[config.mk]
export PLATFORM = ihp-sg13g2
export DESIGN_NAME = collision_game_over_ctrl
export DESIGN_NICKNAME = d
export VERILOG_FILES = /design/src/rtl/racing_pkg.sv /design/src/rtl/banner_overlay.sv /design/src/rtl/collision_game_over_ctrl.sv
export SDC_FILE = /design/constraint.sdc
export NUM_CORES = 1
export LEC_CHECK = 0
export BUFFER_PORTS_ARGS = -buffer_cell sg13g2_buf_2
export CAP_MARGIN = 10
export CORE_MARGIN = 22
export CORE_UTILIZATION = 40
export DETAILED_ROUTE_END_ITERATION = 12
export GPL_ROUTABILITY_DRIVEN = 1
export MAX_ROUTING_LAYER = Metal4
export PLACE_DENSITY = 0.71
export SLEW_MARGIN = 20
export SYNTH_ARGS = -nofsm -noshare
export SYNTH_HDL_FRONTEND = slang
export SYNTH_SLANG_ARGS = --single-unit
[constraint.sdc]
create_clock -name clk -period 1.3 [get_ports clk]
set_clock_uncertainty 0.05 [all_clocks]
set_input_delay 0.26 -clock clk [delete_from_list [all_inputs] [get_ports clk]]
set_output_delay 0.26 -clock clk [all_outputs]
set_load 0.01 [all_outputs]
[src/rtl/racing_pkg.sv]
`default_nettype none
// +--------------------------------------------------------------------------+
// | Package     : racing_pkg                                                 |
// | Description : Shared pixel-format constants, game state encoding and the |
// |               transparency test used by the racing display pipeline.     |
// | Revision    : 1.0 - initial release                                      |
// +--------------------------------------------------------------------------+
package racing_pkg;

   localparam int PIX_W = 12;

   // Black and white are the sprite transparency keys.
   localparam logic [PIX_W-1:0] COLOR_BLACK = 12'h000;
   localparam logic [PIX_W-1:0] COLOR_WHITE = 12'hFFF;

   typedef enum logic [1:0] {
      PLAY      = 2'd0,
      GAME_OVER = 2'd1,
      CLEAR     = 2'd2
   } game_state_t;

   // A sprite pixel is drawn only when it is neither transparency key.
   function automatic logic opaque(input logic [PIX_W-1:0] color);
      return (color != COLOR_BLACK) && (color != COLOR_WHITE);
   endfunction

endpackage : racing_pkg
`default_nettype wire

[src/rtl/banner_overlay.sv]
`default_nettype none
// +--------------------------------------------------------------------------+
// | Module      : banner_overlay                                             |
// | Description : Two-stage GAME OVER banner pipeline. Stage 0 tests the     |
// |               scan position against the banner window and forms the     |
// |               banner ROM address; stage 1 turns the ROM grey nibble into |
// |               an RGB444 overlay pixel.                                   |
// | Ports       : clk, reset_n         - pixel clock, async active-low reset |
// |               pix_row, pix_col     - current scan position               |
// |               video_on             - visible pixel                       |
// |               show                 - banner enabled this cycle           |
// |               rom_addr / rom_data  - banner ROM interface                |
// |               overlay_valid/_pix   - overlay output, 2 cycles after scan |
// | Revision    : 1.0 - initial release                                      |
// +--------------------------------------------------------------------------+
module banner_overlay
   import racing_pkg::*;
#(
   parameter int BANNER_X = 243,
   parameter int BANNER_Y = 232,
   parameter int BANNER_W = 135,
   parameter int BANNER_H = 16,
   parameter int ROM_AW   = 12
) (
   input  logic              clk,
   input  logic              reset_n,
   input  logic [9:0]        pix_row,
   input  logic [9:0]        pix_col,
   input  logic              video_on,
   input  logic              show,
   input  logic [3:0]        rom_data,
   output logic [ROM_AW-1:0] rom_addr,
   output logic              overlay_valid,
   output logic [PIX_W-1:0]  overlay_pix
);

   localparam logic [9:0] c_X0 = 10'(BANNER_X);
   localparam logic [9:0] c_X1 = 10'(BANNER_X + BANNER_W);
   localparam logic [9:0] c_Y0 = 10'(BANNER_Y);
   localparam logic [9:0] c_Y1 = 10'(BANNER_Y + BANNER_H);

   logic              w_in_win;
   logic [3:0]        w_row_off;
   logic [7:0]        w_col_off;
   logic              w_s1_valid;

   logic              r_in_win_d;
   logic              r_video_on_d;
   logic [ROM_AW-1:0] r_rom_addr;
   logic              r_overlay_valid;
   logic [PIX_W-1:0]  r_overlay_pix;

   assign w_in_win  = (pix_row >= c_Y0) && (pix_row < c_Y1) &&
                      (pix_col >= c_X0) && (pix_col < c_X1);
   // Banner is at most 16 rows by 256 columns, so the low offset bits
   // address it completely.
   assign w_row_off = 4'(pix_row - c_Y0);
   assign w_col_off = 8'(pix_col - c_X0);

   // rom_data belongs to the address registered in stage 0.
   assign w_s1_valid = r_in_win_d & r_video_on_d & show;

   always_ff @(posedge clk or negedge reset_n) begin
      if (!reset_n) begin
         r_in_win_d      <= 1'b0;
         r_video_on_d    <= 1'b0;
         r_rom_addr      <= '0;
         r_overlay_valid <= 1'b0;
         r_overlay_pix   <= '0;
      end else begin
         r_in_win_d   <= w_in_win;
         r_video_on_d <= video_on;
         // Outside the window the address is left alone so the ROM does not toggle.
         if (w_in_win) begin
            r_rom_addr <= ROM_AW'({w_row_off, w_col_off});
         end
         r_overlay_valid <= w_s1_valid;
         r_overlay_pix   <= w_s1_valid ? {rom_data, rom_data, rom_data} : '0;
      end
   end

   assign rom_addr      = r_rom_addr;
   assign overlay_valid = r_overlay_valid;
   assign overlay_pix   = r_overlay_pix;

endmodule : banner_overlay
`default_nettype wire

[src/rtl/collision_game_over_ctrl.sv]
`default_nettype none
// +--------------------------------------------------------------------------+
// | Module      : collision_game_over_ctrl                                   |
// | Description : Frame-confirmed collision detector. Checks the player car  |
// |               against NUM_CARS moving-car layers each pixel, declares    |
// |               GAME OVER after HIT_FRAMES consecutive overlapping frames, |
// |               flashes a ROM banner and returns to play on restart.       |
// | Ports       : clk, reset_n        - pixel clock, async active-low reset  |
// |               pix_row/pix_col     - scan position, video_on visible      |
// |               frame_tick, restart - single-cycle control pulses          |
// |               player_pix, car_pix - sprite layers (RGB444)               |
// |               rom_addr, rom_data  - banner ROM                           |
// |               collision_flag, hit_mask, game_state - game status         |
// |               overlay_valid, overlay_pix - banner overlay to colour mux  |
// | Revision    : 1.0 - initial release                                      |
// +--------------------------------------------------------------------------+
module collision_game_over_ctrl
   import racing_pkg::*;
#(
   parameter int NUM_CARS     = 4,
   parameter int HIT_FRAMES   = 2,
   parameter int FLASH_FRAMES = 32,
   parameter int BANNER_X     = 243,
   parameter int BANNER_Y     = 232,
   parameter int BANNER_W     = 135,
   parameter int BANNER_H     = 16,
   parameter int ROM_AW       = 12
) (
   input  logic                      clk,
   input  logic                      reset_n,
   input  logic [9:0]                pix_row,
   input  logic [9:0]                pix_col,
   input  logic                      video_on,
   input  logic                      frame_tick,
   input  logic                      restart,
   input  logic [PIX_W-1:0]          player_pix,
   input  logic [PIX_W*NUM_CARS-1:0] car_pix,
   output logic [ROM_AW-1:0]         rom_addr,
   input  logic [3:0]                rom_data,
   output logic                      collision_flag,
   output logic [NUM_CARS-1:0]       hit_mask,
   output logic [1:0]                game_state,
   output logic                      overlay_valid,
   output logic [PIX_W-1:0]          overlay_pix
);

   localparam int c_CNT_W   = $clog2(HIT_FRAMES + 1);
   localparam int c_FLASH_W = (FLASH_FRAMES > 1) ? $clog2(FLASH_FRAMES) : 1;
   localparam logic [c_CNT_W-1:0]   c_HIT_LAST   = c_CNT_W'(HIT_FRAMES - 1);
   localparam logic [c_FLASH_W-1:0] c_FLASH_LAST = c_FLASH_W'(FLASH_FRAMES - 1);

   game_state_t          r_state, w_state_nxt;
   logic [c_CNT_W-1:0]   r_hit_cnt, w_hit_cnt_nxt;
   logic [NUM_CARS-1:0]  r_hit_mask, w_hit_mask_nxt;
   logic                 r_collision_flag, w_flag_nxt;
   logic [c_FLASH_W-1:0] r_flash_cnt, w_flash_cnt_nxt;
   logic                 r_flash_hidden, w_flash_hidden_nxt;
   logic [NUM_CARS-1:0]  r_frame_hit_mask;

   logic                 w_player_opaque;
   logic [NUM_CARS-1:0]  w_car_hit;
   logic                 w_show;

   // ---------------------------------------------------------------- detector
   assign w_player_opaque = video_on & opaque(player_pix);

   generate
      for (genvar gi = 0; gi < NUM_CARS; gi++) begin : g_car_hit
         assign w_car_hit[gi] = w_player_opaque & opaque(car_pix[PIX_W*gi +: PIX_W]);
      end
   endgenerate

   // Accumulator restarts on every frame_tick; ticks fall in vertical blank,
   // so nothing visible is lost by ignoring hits in the tick cycle.
   always_ff @(posedge clk or negedge reset_n) begin
      if (!reset_n) begin
         r_frame_hit_mask <= '0;
      end else if (frame_tick) begin
         r_frame_hit_mask <= '0;
      end else begin
         r_frame_hit_mask <= r_frame_hit_mask | w_car_hit;
      end
   end

   // ---------------------------------------------------------------- FSM
   always_ff @(posedge clk or negedge reset_n) begin
      if (!reset_n) begin
         r_state          <= PLAY;
         r_hit_cnt        <= '0;
         r_hit_mask       <= '0;
         r_collision_flag <= 1'b0;
         r_flash_cnt      <= '0;
         r_flash_hidden   <= 1'b0;
      end else begin
         r_state          <= w_state_nxt;
         r_hit_cnt        <= w_hit_cnt_nxt;
         r_hit_mask       <= w_hit_mask_nxt;
         r_collision_flag <= w_flag_nxt;
         r_flash_cnt      <= w_flash_cnt_nxt;
         r_flash_hidden   <= w_flash_hidden_nxt;
      end
   end

   always_comb begin
      w_state_nxt        = r_state;
      w_hit_cnt_nxt      = r_hit_cnt;
      w_hit_mask_nxt     = r_hit_mask;
      w_flag_nxt         = r_collision_flag;
      w_flash_cnt_nxt    = r_flash_cnt;
      w_flash_hidden_nxt = r_flash_hidden;

      unique case (r_state)
         PLAY: begin
            if (frame_tick) begin
               if (|r_frame_hit_mask) begin
                  w_hit_cnt_nxt = r_hit_cnt + c_CNT_W'(1);
                  if (r_hit_cnt == c_HIT_LAST) begin
                     w_state_nxt        = GAME_OVER;
                     w_hit_mask_nxt     = r_frame_hit_mask;
                     w_flag_nxt         = 1'b1;
                     // Every GAME OVER starts in the visible flash phase.
                     w_flash_cnt_nxt    = '0;
                     w_flash_hidden_nxt = 1'b0;
                  end
               end else begin
                  w_hit_cnt_nxt = '0;
               end
            end
         end

         GAME_OVER: begin
            // restart has priority over a coincident frame_tick.
            if (restart) begin
               w_state_nxt    = CLEAR;
               w_hit_cnt_nxt  = '0;
               w_hit_mask_nxt = '0;
               w_flag_nxt     = 1'b0;
            end else if (frame_tick) begin
               if (r_flash_cnt == c_FLASH_LAST) begin
                  w_flash_cnt_nxt    = '0;
                  w_flash_hidden_nxt = ~r_flash_hidden;
               end else begin
                  w_flash_cnt_nxt = r_flash_cnt + c_FLASH_W'(1);
               end
            end
         end

         CLEAR: begin
            // Waiting for a frame boundary discards the partial frame.
            if (frame_tick) begin
               w_state_nxt = PLAY;
            end
         end

         default: begin
            w_state_nxt = PLAY;
         end
      endcase
   end

   // ---------------------------------------------------------------- banner
   assign w_show = r_collision_flag & ~r_flash_hidden;

   banner_overlay #(
      .BANNER_X (BANNER_X),
      .BANNER_Y (BANNER_Y),
      .BANNER_W (BANNER_W),
      .BANNER_H (BANNER_H),
      .ROM_AW   (ROM_AW)
   ) u_banner_overlay (
      .clk           (clk),
      .reset_n       (reset_n),
      .pix_row       (pix_row),
      .pix_col       (pix_col),
      .video_on      (video_on),
      .show          (w_show),
      .rom_data      (rom_data),
      .rom_addr      (rom_addr),
      .overlay_valid (overlay_valid),
      .overlay_pix   (overlay_pix)
   );

   assign collision_flag = r_collision_flag;
   assign hit_mask       = r_hit_mask;
   assign game_state     = r_state;

endmodule : collision_game_over_ctrl
`default_nettype wire

==> results.md, run 1 <==
- # DRC: 0
- Pre-antenna DRT Iters: 4
- Final critical-path required period: 1.15 ns
- Clock sinks: 38
- Critical-path top delay cell: dfrbpq_1
- Post-CTS Hold Buffers: 0
- Root Buffer: buf_4
- Metal3 routed WL: 4060 um
- CP Class: reg2reg
- Worst path top cell family by delay: compound AO/OA/AOI/OAI gates
- Mapped cell area: 0.00369 mm2
- First-pass GRT wire length: 14,300 um
- Reg area: 0.00186 mm2
- Via count: 1,976
- Max-fanout violation count: 0
- Largest net degree at the start of global routing: 9
- Vias in the first global route: 2,188
- Die width: 140 um
- IO Port Bufs: 120
- Layout cell share with drive strength beyond 1: 0.383
- CP Data Required Time: 1.36 ns
- Filler cells: 506
- Slew Limit Headroom: 0.912
- Net Count, Synth: 305
- Vias/cell: 5.57
- WHS Endpoint: u_banner_overlay.r_video_on_d
- Number of cells on the worst reg-to-reg path: 6
- FF-to-FF End: r_flash_cnt[2]
- Compound-Gate Fraction of Synth Area: 0.0855
- YS warnings: 1
- Clock Tree Buf Depth: 2
- HPWL after detailed placement: 8260 um
- Run status: complete, no violations
- Setup_tns: 0 ns
- Sequential share of the synthesized area: 0.505
- Synth-to-Final Area Change: 34.7%
- Slew Limit Fails: 0
- Worst Hold Depth: 1
- Count of cell types in the netlist: 28
- Ports: 121
- Metal2 wire length: 5290 um
- Placer Congestion: 0.785
- CORE AREA: 0.00903 mm2
- Ant diodes: 0
- Starting DRT DRC Count: 129
- Maximum clock rate: 0.868 GHz
- Initial antenna violation count: 0
- CTS clk-pin slew, worst paths: 0.04 ns
- Worst-Skew Late Latency: 0.22 ns
- WL/cell: 26.8 um
- Multi-input gate area: 0.00166 mm2
- RSZ-0062 raised after global routing: no
- Largest family of logic cells by synthesized area: simple AND/OR/NAND/NOR gates
- Remaining global-route overflow: 0
- Worst-path cell chain: nor4_2 -> nor3_1 -> o21ai_1 -> buf_1 -> a21o_1 -> a21o_1
- WP data arrival: 1.21 ns
- VDD IR max: 5.61 mV
- Die height: 140 um
- # nets final: 444
- CTS Buf Count: 9
- Final hold vios: 0
- Final period util: 0.887
- Total wire length: 9500 um
- Top_reg_cell synth: dfrbpq_1
- Cell Rows: 25
- Slew @ Worst Pin: 0.222 ns
- Worst setup EP type: flop
- Top Metal Used: Metal4
- GRT Resource Usage Total: 0.0939
- CTS tree: done
- WL Metal4: 155 um
- Critical path peak fanout: 4
- Power Density: 626 mW/mm2
- Post-cts sizing count: 0
- Antenna viol nets, final: 0
- Worst Hold Launch: video_on
- Avg Inst Size Synth: 17.1 um2
- Multiplexer share of the synthesized area: 0.0689
- H-tree lvl count: 3
- Area share of and/or/nand/nor cells after synthesis: 0.272
- Hold crit path type: in2reg
- Layout Utilization: 0.551
- Xor and xnor area share after synthesis: 0.0236
- Lkg Pwr: 283 nW
- Most used cell, CP: a21o_1
- Post-CTS Setup Bufs: 0
- CP max stage delay: 0.20 ns
- Flop2flop setup slack: 0.15 ns
- N_taps: 0
- Syn Inst Count: 216
- Endpoints failing setup: 0
- Bufs and invs on worst path: 1
- Initial core utilization: 0.409
- Reg2reg start: r_frame_hit_mask[2]
- Full die area: 0.0196 mm2
- Register bit total from synthesis: 38
- Max_cap viols: 0
- Setup crit start kind: flop
[registers in the layout, summed over array words and instances (netlist names), 2 cells and up]
| name | cells |
|---|---|
| u_banner_overlay.rom_addr | 12 |
| r_hit_cnt | 2 |
| hit_mask | 4 |
| u_banner_overlay.overlay_pix | 4 |
| r_flash_cnt | 5 |
| game_state | 2 |
| r_frame_hit_mask | 4 |
[Yosys cell counts, types with 4 or more instances]
| library cell | instances | area share |
|---|---|---|
| mux2_1 | 14 | 0.069 |
| nor3_1 | 10 | 0.025 |
| nor4_1 | 15 | 0.044 |
| nor2b_1 | 10 | 0.025 |
| nand2b_1 | 8 | 0.020 |
| dfrbpq_1 | 38 | 0.50 |
| and2_1 | 6 | 0.015 |
| nor2_1 | 13 | 0.026 |
| buf_1 | 9 | 0.018 |
| nand3_1 | 7 | 0.017 |
| o21ai_1 | 10 | 0.025 |
| nand4_1 | 17 | 0.050 |
| a21oi_1 | 10 | 0.025 |
| a21o_1 | 4 | 0.014 |
| nand2_1 | 8 | 0.016 |
| inv_1 | 13 | 0.019 |
| a22oi_1 | 5 | 0.015 |
[per-layer routing]
layer	track usage	up-vias
Metal1	-	1083
Metal2	0.177	866
Metal3	0.101	27
Metal4	0.00145	0
Metal5	-	-
[worst max-delay path by stage]
stage                             start                            end  slack (ns)  depth (start not counted)
floorplan                    pix_col[0]  u_banner_overlay.rom_addr[10]        0.10                          6
global placement             pix_col[0]   u_banner_overlay.rom_addr[0]        0.06                          7
detailed placement           pix_col[0]   u_banner_overlay.rom_addr[3]       0.005                          7
CTS                       game_state[0]                    hit_mask[0]        0.09                          6
global route              game_state[0]                    hit_mask[0]        0.05                          7
finish              r_frame_hit_mask[2]                 r_flash_cnt[2]        0.15                          6
[layout make-up]
cell class,count,area share
Clock buffer,9,0.0263
Clock inverter,2,0.00219
Inverter,13,0.0142
Multi-Input combinational cell,154,0.334
Sequential cell,38,0.375
Timing Repair Buffer,139,0.249
[report_power, final]
group          internal (mW)  switching [mW]
Clock                  0.258           0.254
Sequential              1.84          0.0966
Combinational          0.334           0.326
[placed cells by master, fill, tap and decap left out, types with 4 or more instances in the layout]
master	netlist	routed
nor3_1	10	10
and2_1	6	6
buf_1	9	16
nor4_1	15	15
nand4_1	17	17
inv_1	13	15
nand2_1	8	8
buf_2	1	122
mux2_1	14	14
buf_4	0	10
nor2_1	13	13
nand2b_1	8	8
nor2b_1	10	10
nand3_1	7	7
a21oi_1	10	10
dfrbpq_1	38	38
a22oi_1	5	5
o21ai_1	10	10
a21o_1	4	4
[per-stage QoR]
| stage | cell area, um2 | instances | power (mW) | hold WS [ns] | setup slack, ns |
|---|---|---|---|---|---|
| 2_1_floorplan | 3690 | 216 | 2.27 | 0.231 | 0.101 |
| 6_report | 4970 | 355 | 3.11 | 0.0755 | 0.147 |
| 5_1_grt | 4970 | 355 | 3.26 | 0.0568 | 0.0495 |
| 3_3_place_gp | 4810 | 343 | 2.57 | 0.219 | 0.0594 |
| 3_5_place_dp | 4810 | 343 | 2.60 | 0.242 | 0.00479 |
| 4_1_cts | 4960 | 354 | 3.11 | 0.0698 | 0.0924 |
[cells by family after synthesis]
group,count (synthesis)
and+or+nand+nor,103
buffers and inverters,24
DFF,38
xor gates and xnor gates,6
AOI/OAI and AO/OA,31
muxes,14
Power figures use the tool's default switching activity.
==> inputs of run 2 (changes only) <==
--- a/config.mk
+++ b/config.mk
@@ -7,6 +7,7 @@
 export LEC_CHECK = 0
 export BUFFER_PORTS_ARGS = -buffer_cell sg13g2_buf_2
 export CAP_MARGIN = 10
+export CORE_ASPECT_RATIO = 1.2
 export CORE_MARGIN = 22
 export CORE_UTILIZATION = 40
 export DETAILED_ROUTE_END_ITERATION = 12
==> run 2 against run 1 <==
Against the previous run:
- critical path type unchanged
- fmax up 2.1%
- largest power group unchanged
- critical path depth is the same
- non-clock buffer count rose by 2
- power down 0.68%
- sequential share of layout area is 0.15 points lower
- global-route usage down 0.41 points
- combinational power fell by 2%
==> results.md, run 2 (synthesis results as in run 1) <==
- P_int: 2.43 mW (about the same)
- Initial core utilization: 0.414 (was 0.409)
- Cell Rows: 27 (was 25)
- Ant diodes: 0 (unchanged)
- Most used cell, CP: nor3_1 (was a21o_1)
- RSZ-0062 raised after global routing: no (unchanged)
- Post-CTS Setup Bufs: 0 (unchanged)
- CP Class: reg2reg (unchanged)
- Max-fanout violation count: 0 (unchanged)
- Vias/cell: 5.53 (was 5.57)
- Setup crit start kind: flop (unchanged)
- Post-CTS Hold Buffers: 0 (unchanged)
- # nets final: 446 (was 444)
- Worst-path cell chain: nor4_2 -> nor3_1 -> o21ai_1 -> buf_1 -> nor3_1 -> mux2_1 (was nor4_2 -> nor3_1 -> o21ai_1 -> buf_1 -> a21o_1 -> a21o_1)
- Starting DRT DRC Count: 44 (was 129)
- Total wire length: 9210 um (was 9500 um)
- Max reg flops: 12 (unchanged)
- Remaining global-route overflow: 0 (unchanged)
- Flop2flop setup slack: 0.17 ns (was 0.15 ns)
- N_taps: 0 (unchanged)
- Switching power: 659 uW (was 677 uW)
- Sequential share of power: 0.626 (was 0.623)
- Filler cells: 526 (was 506)
- GRT Resource Usage Total: 0.0898 (was 0.0939)
- Reg2reg start: r_frame_hit_mask[2] (unchanged)
- Root Buffer: buf_4 (unchanged)
- Final hold vios: 0 (unchanged)
- Critical path peak fanout: 6 (was 4)
- FF-to-FF End: r_flash_cnt[4] (was r_flash_cnt[2])
- Metal3 routed WL: 4120 um (was 4060 um)
- Gate power share: 0.210 (was 0.212)
- Worst Hold Depth: 1 (unchanged)
- Top Metal Used: Metal4 (unchanged)
- Full die area: 0.0196 mm2 (about the same)
- Via count: 1,974 (was 1,976)
- H-tree lvl count: 3 (unchanged)
- Metal2 wire length: 4990 um (was 5290 um)
- Die width: 132 um (was 140 um)
- Endpoints failing setup: 0 (unchanged)
- IO Port Bufs: 120 (unchanged)
- Slew @ Worst Pin: 0.228 ns (was 0.222 ns)
- Synth-to-Final Area Change: 35.3% (was 34.7%)
- WL/cell: 25.8 um (was 26.8 um)
- Power Density: 619 mW/mm2 (was 626 mW/mm2)
- Worst Hold Launch: video_on (unchanged)
- Placer Congestion: 0.782 (was 0.785)
- Commonest non-fill, non-tap cell in the layout: buf_2 (unchanged)
- VDD IR max: 4.11 mV (was 5.61 mV)
- Run status: complete, no violations (unchanged)
- Min Hold Slack: 0.0742 ns (was 0.0755 ns)
- WHS Endpoint: u_banner_overlay.r_video_on_d (unchanged)
- Reg area: 0.00186 mm2 (unchanged)
- Final critical-path required period: 1.13 ns (was 1.15 ns)
- WP data arrival: 1.19 ns (was 1.21 ns)
- WL Metal4: 98 um (was 155 um)
- Antenna viol nets, final: 0 (unchanged)
- CP max stage delay: 0.22 ns (was 0.20 ns)
- Slew Limit Fails: 0 (unchanged)
- Ports: 121 (unchanged)
- Clock sinks: 38 (unchanged)
- Layout Utilization: 0.560 (was 0.551)
- Clock Tree Buf Depth: 2 (unchanged)
- CP Data Required Time: 1.36 ns (about the same)
- Worst path top cell family by delay: simple AND/OR/NAND/NOR gates (was compound AO/OA/AOI/OAI gates)
- Initial antenna violation count: 0 (unchanged)
- Switching power share of the total: 0.213 (was 0.218)
- Post-cts sizing count: 0 (unchanged)
- Final period util: 0.869 (was 0.887)
- Clock share of power: 0.164 (was 0.165)
- Slew Limit Headroom: 0.909 (was 0.912)
- Worst setup EP type: flop (unchanged)
- Multi-input gate area: 0.00166 mm2 (unchanged)
- Layout cell share with drive strength beyond 1: 0.375 (was 0.383)
- Critical-path top delay cell: nor4_2 (was dfrbpq_1)
- Hold crit path type: in2reg (unchanged)
- HPWL after detailed placement: 8070 um (was 8260 um)
- Pre-antenna DRT Iters: 4 (unchanged)
- # DRC: 0 (unchanged)
- Placed inst area: 0.00485 mm2 (was 0.00481 mm2)
- CORE AREA: 0.00892 mm2 (was 0.00903 mm2)
- Commonest cells after routing, fill and taps aside: buf_2 (120), dfrbpq_1 (38), buf_1 (20) (was buf_2 (122), dfrbpq_1 (38), nand4_1 (17))
- Setup_tns: 0 ns (unchanged)
- Bufs and invs on worst path: 1 (unchanged)
- CTS Buf Count: 9 (unchanged)
- CTS clk-pin slew, worst paths: 0.04 ns (about the same)
- Design area: 0.00499 mm2 (was 0.00497 mm2)
- Die height: 149 um (was 140 um)
- Largest net degree at the start of global routing: 9 (unchanged)
- Overall Power: 3.09 mW (was 3.11 mW)
- Max_cap viols: 0 (unchanged)
- Worst-Skew Late Latency: 0.22 ns (about the same)
- Maximum clock rate: 0.886 GHz (was 0.868 GHz)
- CTS tree: done (unchanged)
- Lkg Pwr: 270 nW (was 283 nW)
- Number of cells on the worst reg-to-reg path: 6 (unchanged)
- First-pass GRT wire length: 13,700 um (was 14,300 um)
- WP depth: 6 (unchanged)
- Vias in the first global route: 2,079 (was 2,188)
## run 2: cell types whose count changed in the layout (fill, tap and decap cells not counted)
cell / previous run / this run
buf_8: 0 / 1
buf_4: 10 / 9
buf_2: 122 / 120
buf_1: 16 / 20
## run 2: worst max path at each step
stage / start / endpoint / slack, ns
2_1_floorplan: pix_col[0] / u_banner_overlay.rom_addr[10] / 0.10
3_3_place_gp: pix_col[6] / u_banner_overlay.rom_addr[11] / 0.04
3_5_place_dp: pix_col[6] / u_banner_overlay.rom_addr[0] / 0.02
4_1_cts: r_frame_hit_mask[2] / r_flash_cnt[4] / 0.17
5_1_grt: game_state[0] / hit_mask[1] / 0.07
6_report: r_frame_hit_mask[2] / r_flash_cnt[4] / 0.17
## run 2: power by group through the flow
stage | combinational [mW] | sequential, mW | clock [mW]
2_1_floorplan | 0.320 | 1.95 | 0
3_3_place_gp | 0.640 | 1.95 | 0
3_5_place_dp | 0.653 | 1.95 | 0
4_1_cts | 0.654 | 1.94 | 0.520
5_1_grt | 0.722 | 1.95 | 0.558
6_report | 0.647 | 1.93 | 0.508
## run 2: through the flow
step	setup slack, ns	std cells
finish	0.171	357
floorplan	0.101	216
CTS	0.168	357
global placement	0.0354	346
global route	0.0717	357
detailed placement	0.0191	346
## run 2: cell type report
cell class,count,area share
clock buffers,9,0.0262
flip-flops and latches,38,0.373
multi-input cells,154,0.332
clock inverters,2,0.00218
repair buffers,141,0.252
inverters,13,0.0142
## run 2: worst register-to-register path, delay by kind of cell, from the launching register on
kind,cells,stage delay (ns)
and+or+nand+nor,3,0.38
DFF,1,0.21
AOI/OAI and AO/OA,1,0.09
buffers and inverters,1,0.14
muxes,1,0.13
## run 2: per-layer routing
metal	up-vias	track usage
Metal5	-	-
Metal4	0	0
Metal3	23	0.0981
Metal2	860	0.168
Metal1	1091	-
==> inputs of run 3 (changes only) <==
--- a/config.mk
+++ b/config.mk
@@ -8,8 +8,8 @@
 export BUFFER_PORTS_ARGS = -buffer_cell sg13g2_buf_2
 export CAP_MARGIN = 10
 export CORE_ASPECT_RATIO = 1.2
-export CORE_MARGIN = 22
 export CORE_UTILIZATION = 40
+export CTS_BUF_LIST = sg13g2_buf_8
 export DETAILED_ROUTE_END_ITERATION = 12
 export GPL_ROUTABILITY_DRIVEN = 1
 export MAX_ROUTING_LAYER = Metal4
==> run 3 against run 2 <==
Against the previous run:
- routed wire length down 7.3%
- combinational power down 0.8%
- final cell count unchanged
- final area up 1.3%
- register-to-register slack better by 0.05 ns
- setup slack better by 0.023 ns
- largest cell class unchanged
==> results.md, run 3 (synthesis results as in run 1) <==
- Slew Limit Fails: 0 (unchanged)
- CP Class: in2reg (was reg2reg)
- Max_cap viols: 0 (unchanged)
- N_taps: 0 (unchanged)
- Synth-to-Final Area Change: 37.1% (was 35.3%)
- Maximum clock rate: 0.904 GHz (was 0.886 GHz)
- Vias/cell: 5.53 (about the same)
- Metal3 routed WL: 3760 um (was 4120 um)
- Antenna viol nets, final: 0 (unchanged)
- Setup crit start kind: input port (was flop)
- Worst setup EP type: flop (unchanged)
- Slew @ Worst Pin: 0.275 ns (was 0.228 ns)
- Max reg flops: 12 (unchanged)
- Commonest cells after routing, fill and taps aside: buf_2 (121), dfrbpq_1 (38), buf_1 (20) (was buf_2 (120), dfrbpq_1 (38), buf_1 (20))
- Final critical-path required period: 1.11 ns (was 1.13 ns)
- Cell Rows: 27 (unchanged)
- H-tree lvl count: 3 (unchanged)
- GRT Resource Usage Total: 0.0972 (was 0.0898)
- CTS Buf Count: 9 (unchanged)
- Via count: 1,973 (was 1,974)
- Starting DRT DRC Count: 88 (was 44)
- WL/cell: 23.9 um (was 25.8 um)
- Die width: 123 um (was 132 um)
- Overall Power: 3.38 mW (was 3.09 mW)
- # DRC: 0 (unchanged)
- Ports: 121 (unchanged)
- Run status: complete, no violations (unchanged)
- Post-cts sizing count: 0 (unchanged)
- CP Data Required Time: 1.30 ns (was 1.36 ns)
- Ant diodes: 0 (unchanged)
- Largest net degree at the start of global routing: 9 (unchanged)
- Full die area: 0.0172 mm2 (was 0.0196 mm2)
- Hold crit path type: in2reg (unchanged)
- Lkg Pwr: 273 nW (was 270 nW)
- WL Metal4: 95 um (was 98 um)
- Post-CTS Hold Buffers: 0 (unchanged)
- HPWL after detailed placement: 7380 um (was 8070 um)
- Slew Limit Headroom: 0.890 (was 0.909)
- Min Hold Slack: 0.137 ns (was 0.0742 ns)
- # nets final: 446 (unchanged)
- VDD IR max: 3.04 mV (was 4.11 mV)
- Worst-Skew Late Latency: 0.17 ns (was 0.22 ns)
- Reg area: 0.00186 mm2 (unchanged)
- Total wire length: 8540 um (was 9210 um)
- Critical path peak fanout: 8 (was 6)
- Pre-antenna DRT Iters: 4 (unchanged)
- Multi-input gate area: 0.00166 mm2 (unchanged)
- Final period util: 0.851 (was 0.869)
- Clock sinks: 38 (unchanged)
- Clock Tree Buf Depth: 2 (unchanged)
- Power Density: 668 mW/mm2 (was 619 mW/mm2)
- CORE AREA: 0.00892 mm2 (unchanged)
- Post-CTS Setup Bufs: 0 (unchanged)
- Remaining global-route overflow: 0 (unchanged)
- Die height: 140 um (was 149 um)
- Placer Congestion: 0.760 (was 0.782)
- Root Buffer: buf_8 (was buf_4)
- RSZ-0062 raised after global routing: no (unchanged)
- IO Port Bufs: 120 (unchanged)
- WP data arrival: 1.10 ns (was 1.19 ns)
- Vias in the first global route: 2,108 (was 2,079)
- Commonest non-fill, non-tap cell in the layout: buf_2 (unchanged)
- Metal2 wire length: 4690 um (was 4990 um)
- Max-fanout violation count: 0 (unchanged)
- Layout cell share with drive strength beyond 1: 0.375 (unchanged)
- First-pass GRT wire length: 13,300 um (was 13,700 um)
- Final hold vios: 0 (unchanged)
- Filler cells: 491 (was 526)
- Initial antenna violation count: 0 (unchanged)
- Endpoints failing setup: 0 (unchanged)
- CTS tree: done (unchanged)
- Setup_tns: 0 ns (unchanged)
- Initial core utilization: 0.414 (unchanged)
- CTS clk-pin slew, worst paths: 0.03 ns (was 0.04 ns)
run 3: cell type report:
class | instances | area share
clock buffers | 9 | 0.0420
clock inverters | 2 | 0.00215
inverters | 13 | 0.0140
multi-input cells | 154 | 0.328
flip-flops and latches | 38 | 0.368
repair buffers | 141 | 0.246
run 3: worst paths after layout:
check / startpoint / end / slack [ns] / cells past startpoint
setup reg to reg: r_frame_hit_mask[2] / r_flash_cnt[2] / 0.22 / 6
hold / removal: video_on / u_banner_overlay.r_video_on_d / 0.14 / 1
setup / recovery: pix_col[0] / u_banner_overlay.rom_addr[9] / 0.19 / 7
hold reg to reg: u_banner_overlay.rom_addr[7] / u_banner_overlay.rom_addr[7] / 0.23 / 2
min in group asynchronous: reset_n / hit_mask[1] / 0.27 / 1
max in group asynchronous: reset_n / r_flash_cnt[3] / 0.64 / 2
run 3: metrics by stage:
stage          cell area, um2  utilization  setup slack [ns]  cells
3_3_place_gp             4830        0.542            0.0411    346
4_1_cts                  5060        0.567             0.200    357
3_5_place_dp             4830        0.542            0.0269    346
5_1_grt                  5060        0.567            0.0816    357
2_1_floorplan            3690            -             0.101    216
6_report                 5060        0.567             0.193    357
run 3: where the power goes:
group	internal (mW)	switching [mW]	total (mW)
Combinational	0.327	0.315	0.642
Clock	0.511	0.287	0.798
Sequential	1.85	0.0927	1.94
run 3: routing by layer:
layer	up-vias	share of wire	GRT usage
Metal1	1093	-	-
Metal2	860	0.55	0.188
Metal3	20	0.44	0.102
Metal4	0	0.011	0
Metal5	-	0	-
run 3: worst max-delay path, stage by stage:
cell     delay, ns
buf_2         0.08
a21oi_2       0.11
a21oi_2       0.09
and3_1        0.10
o21ai_1       0.10
buf_2         0.17
mux2_1        0.18
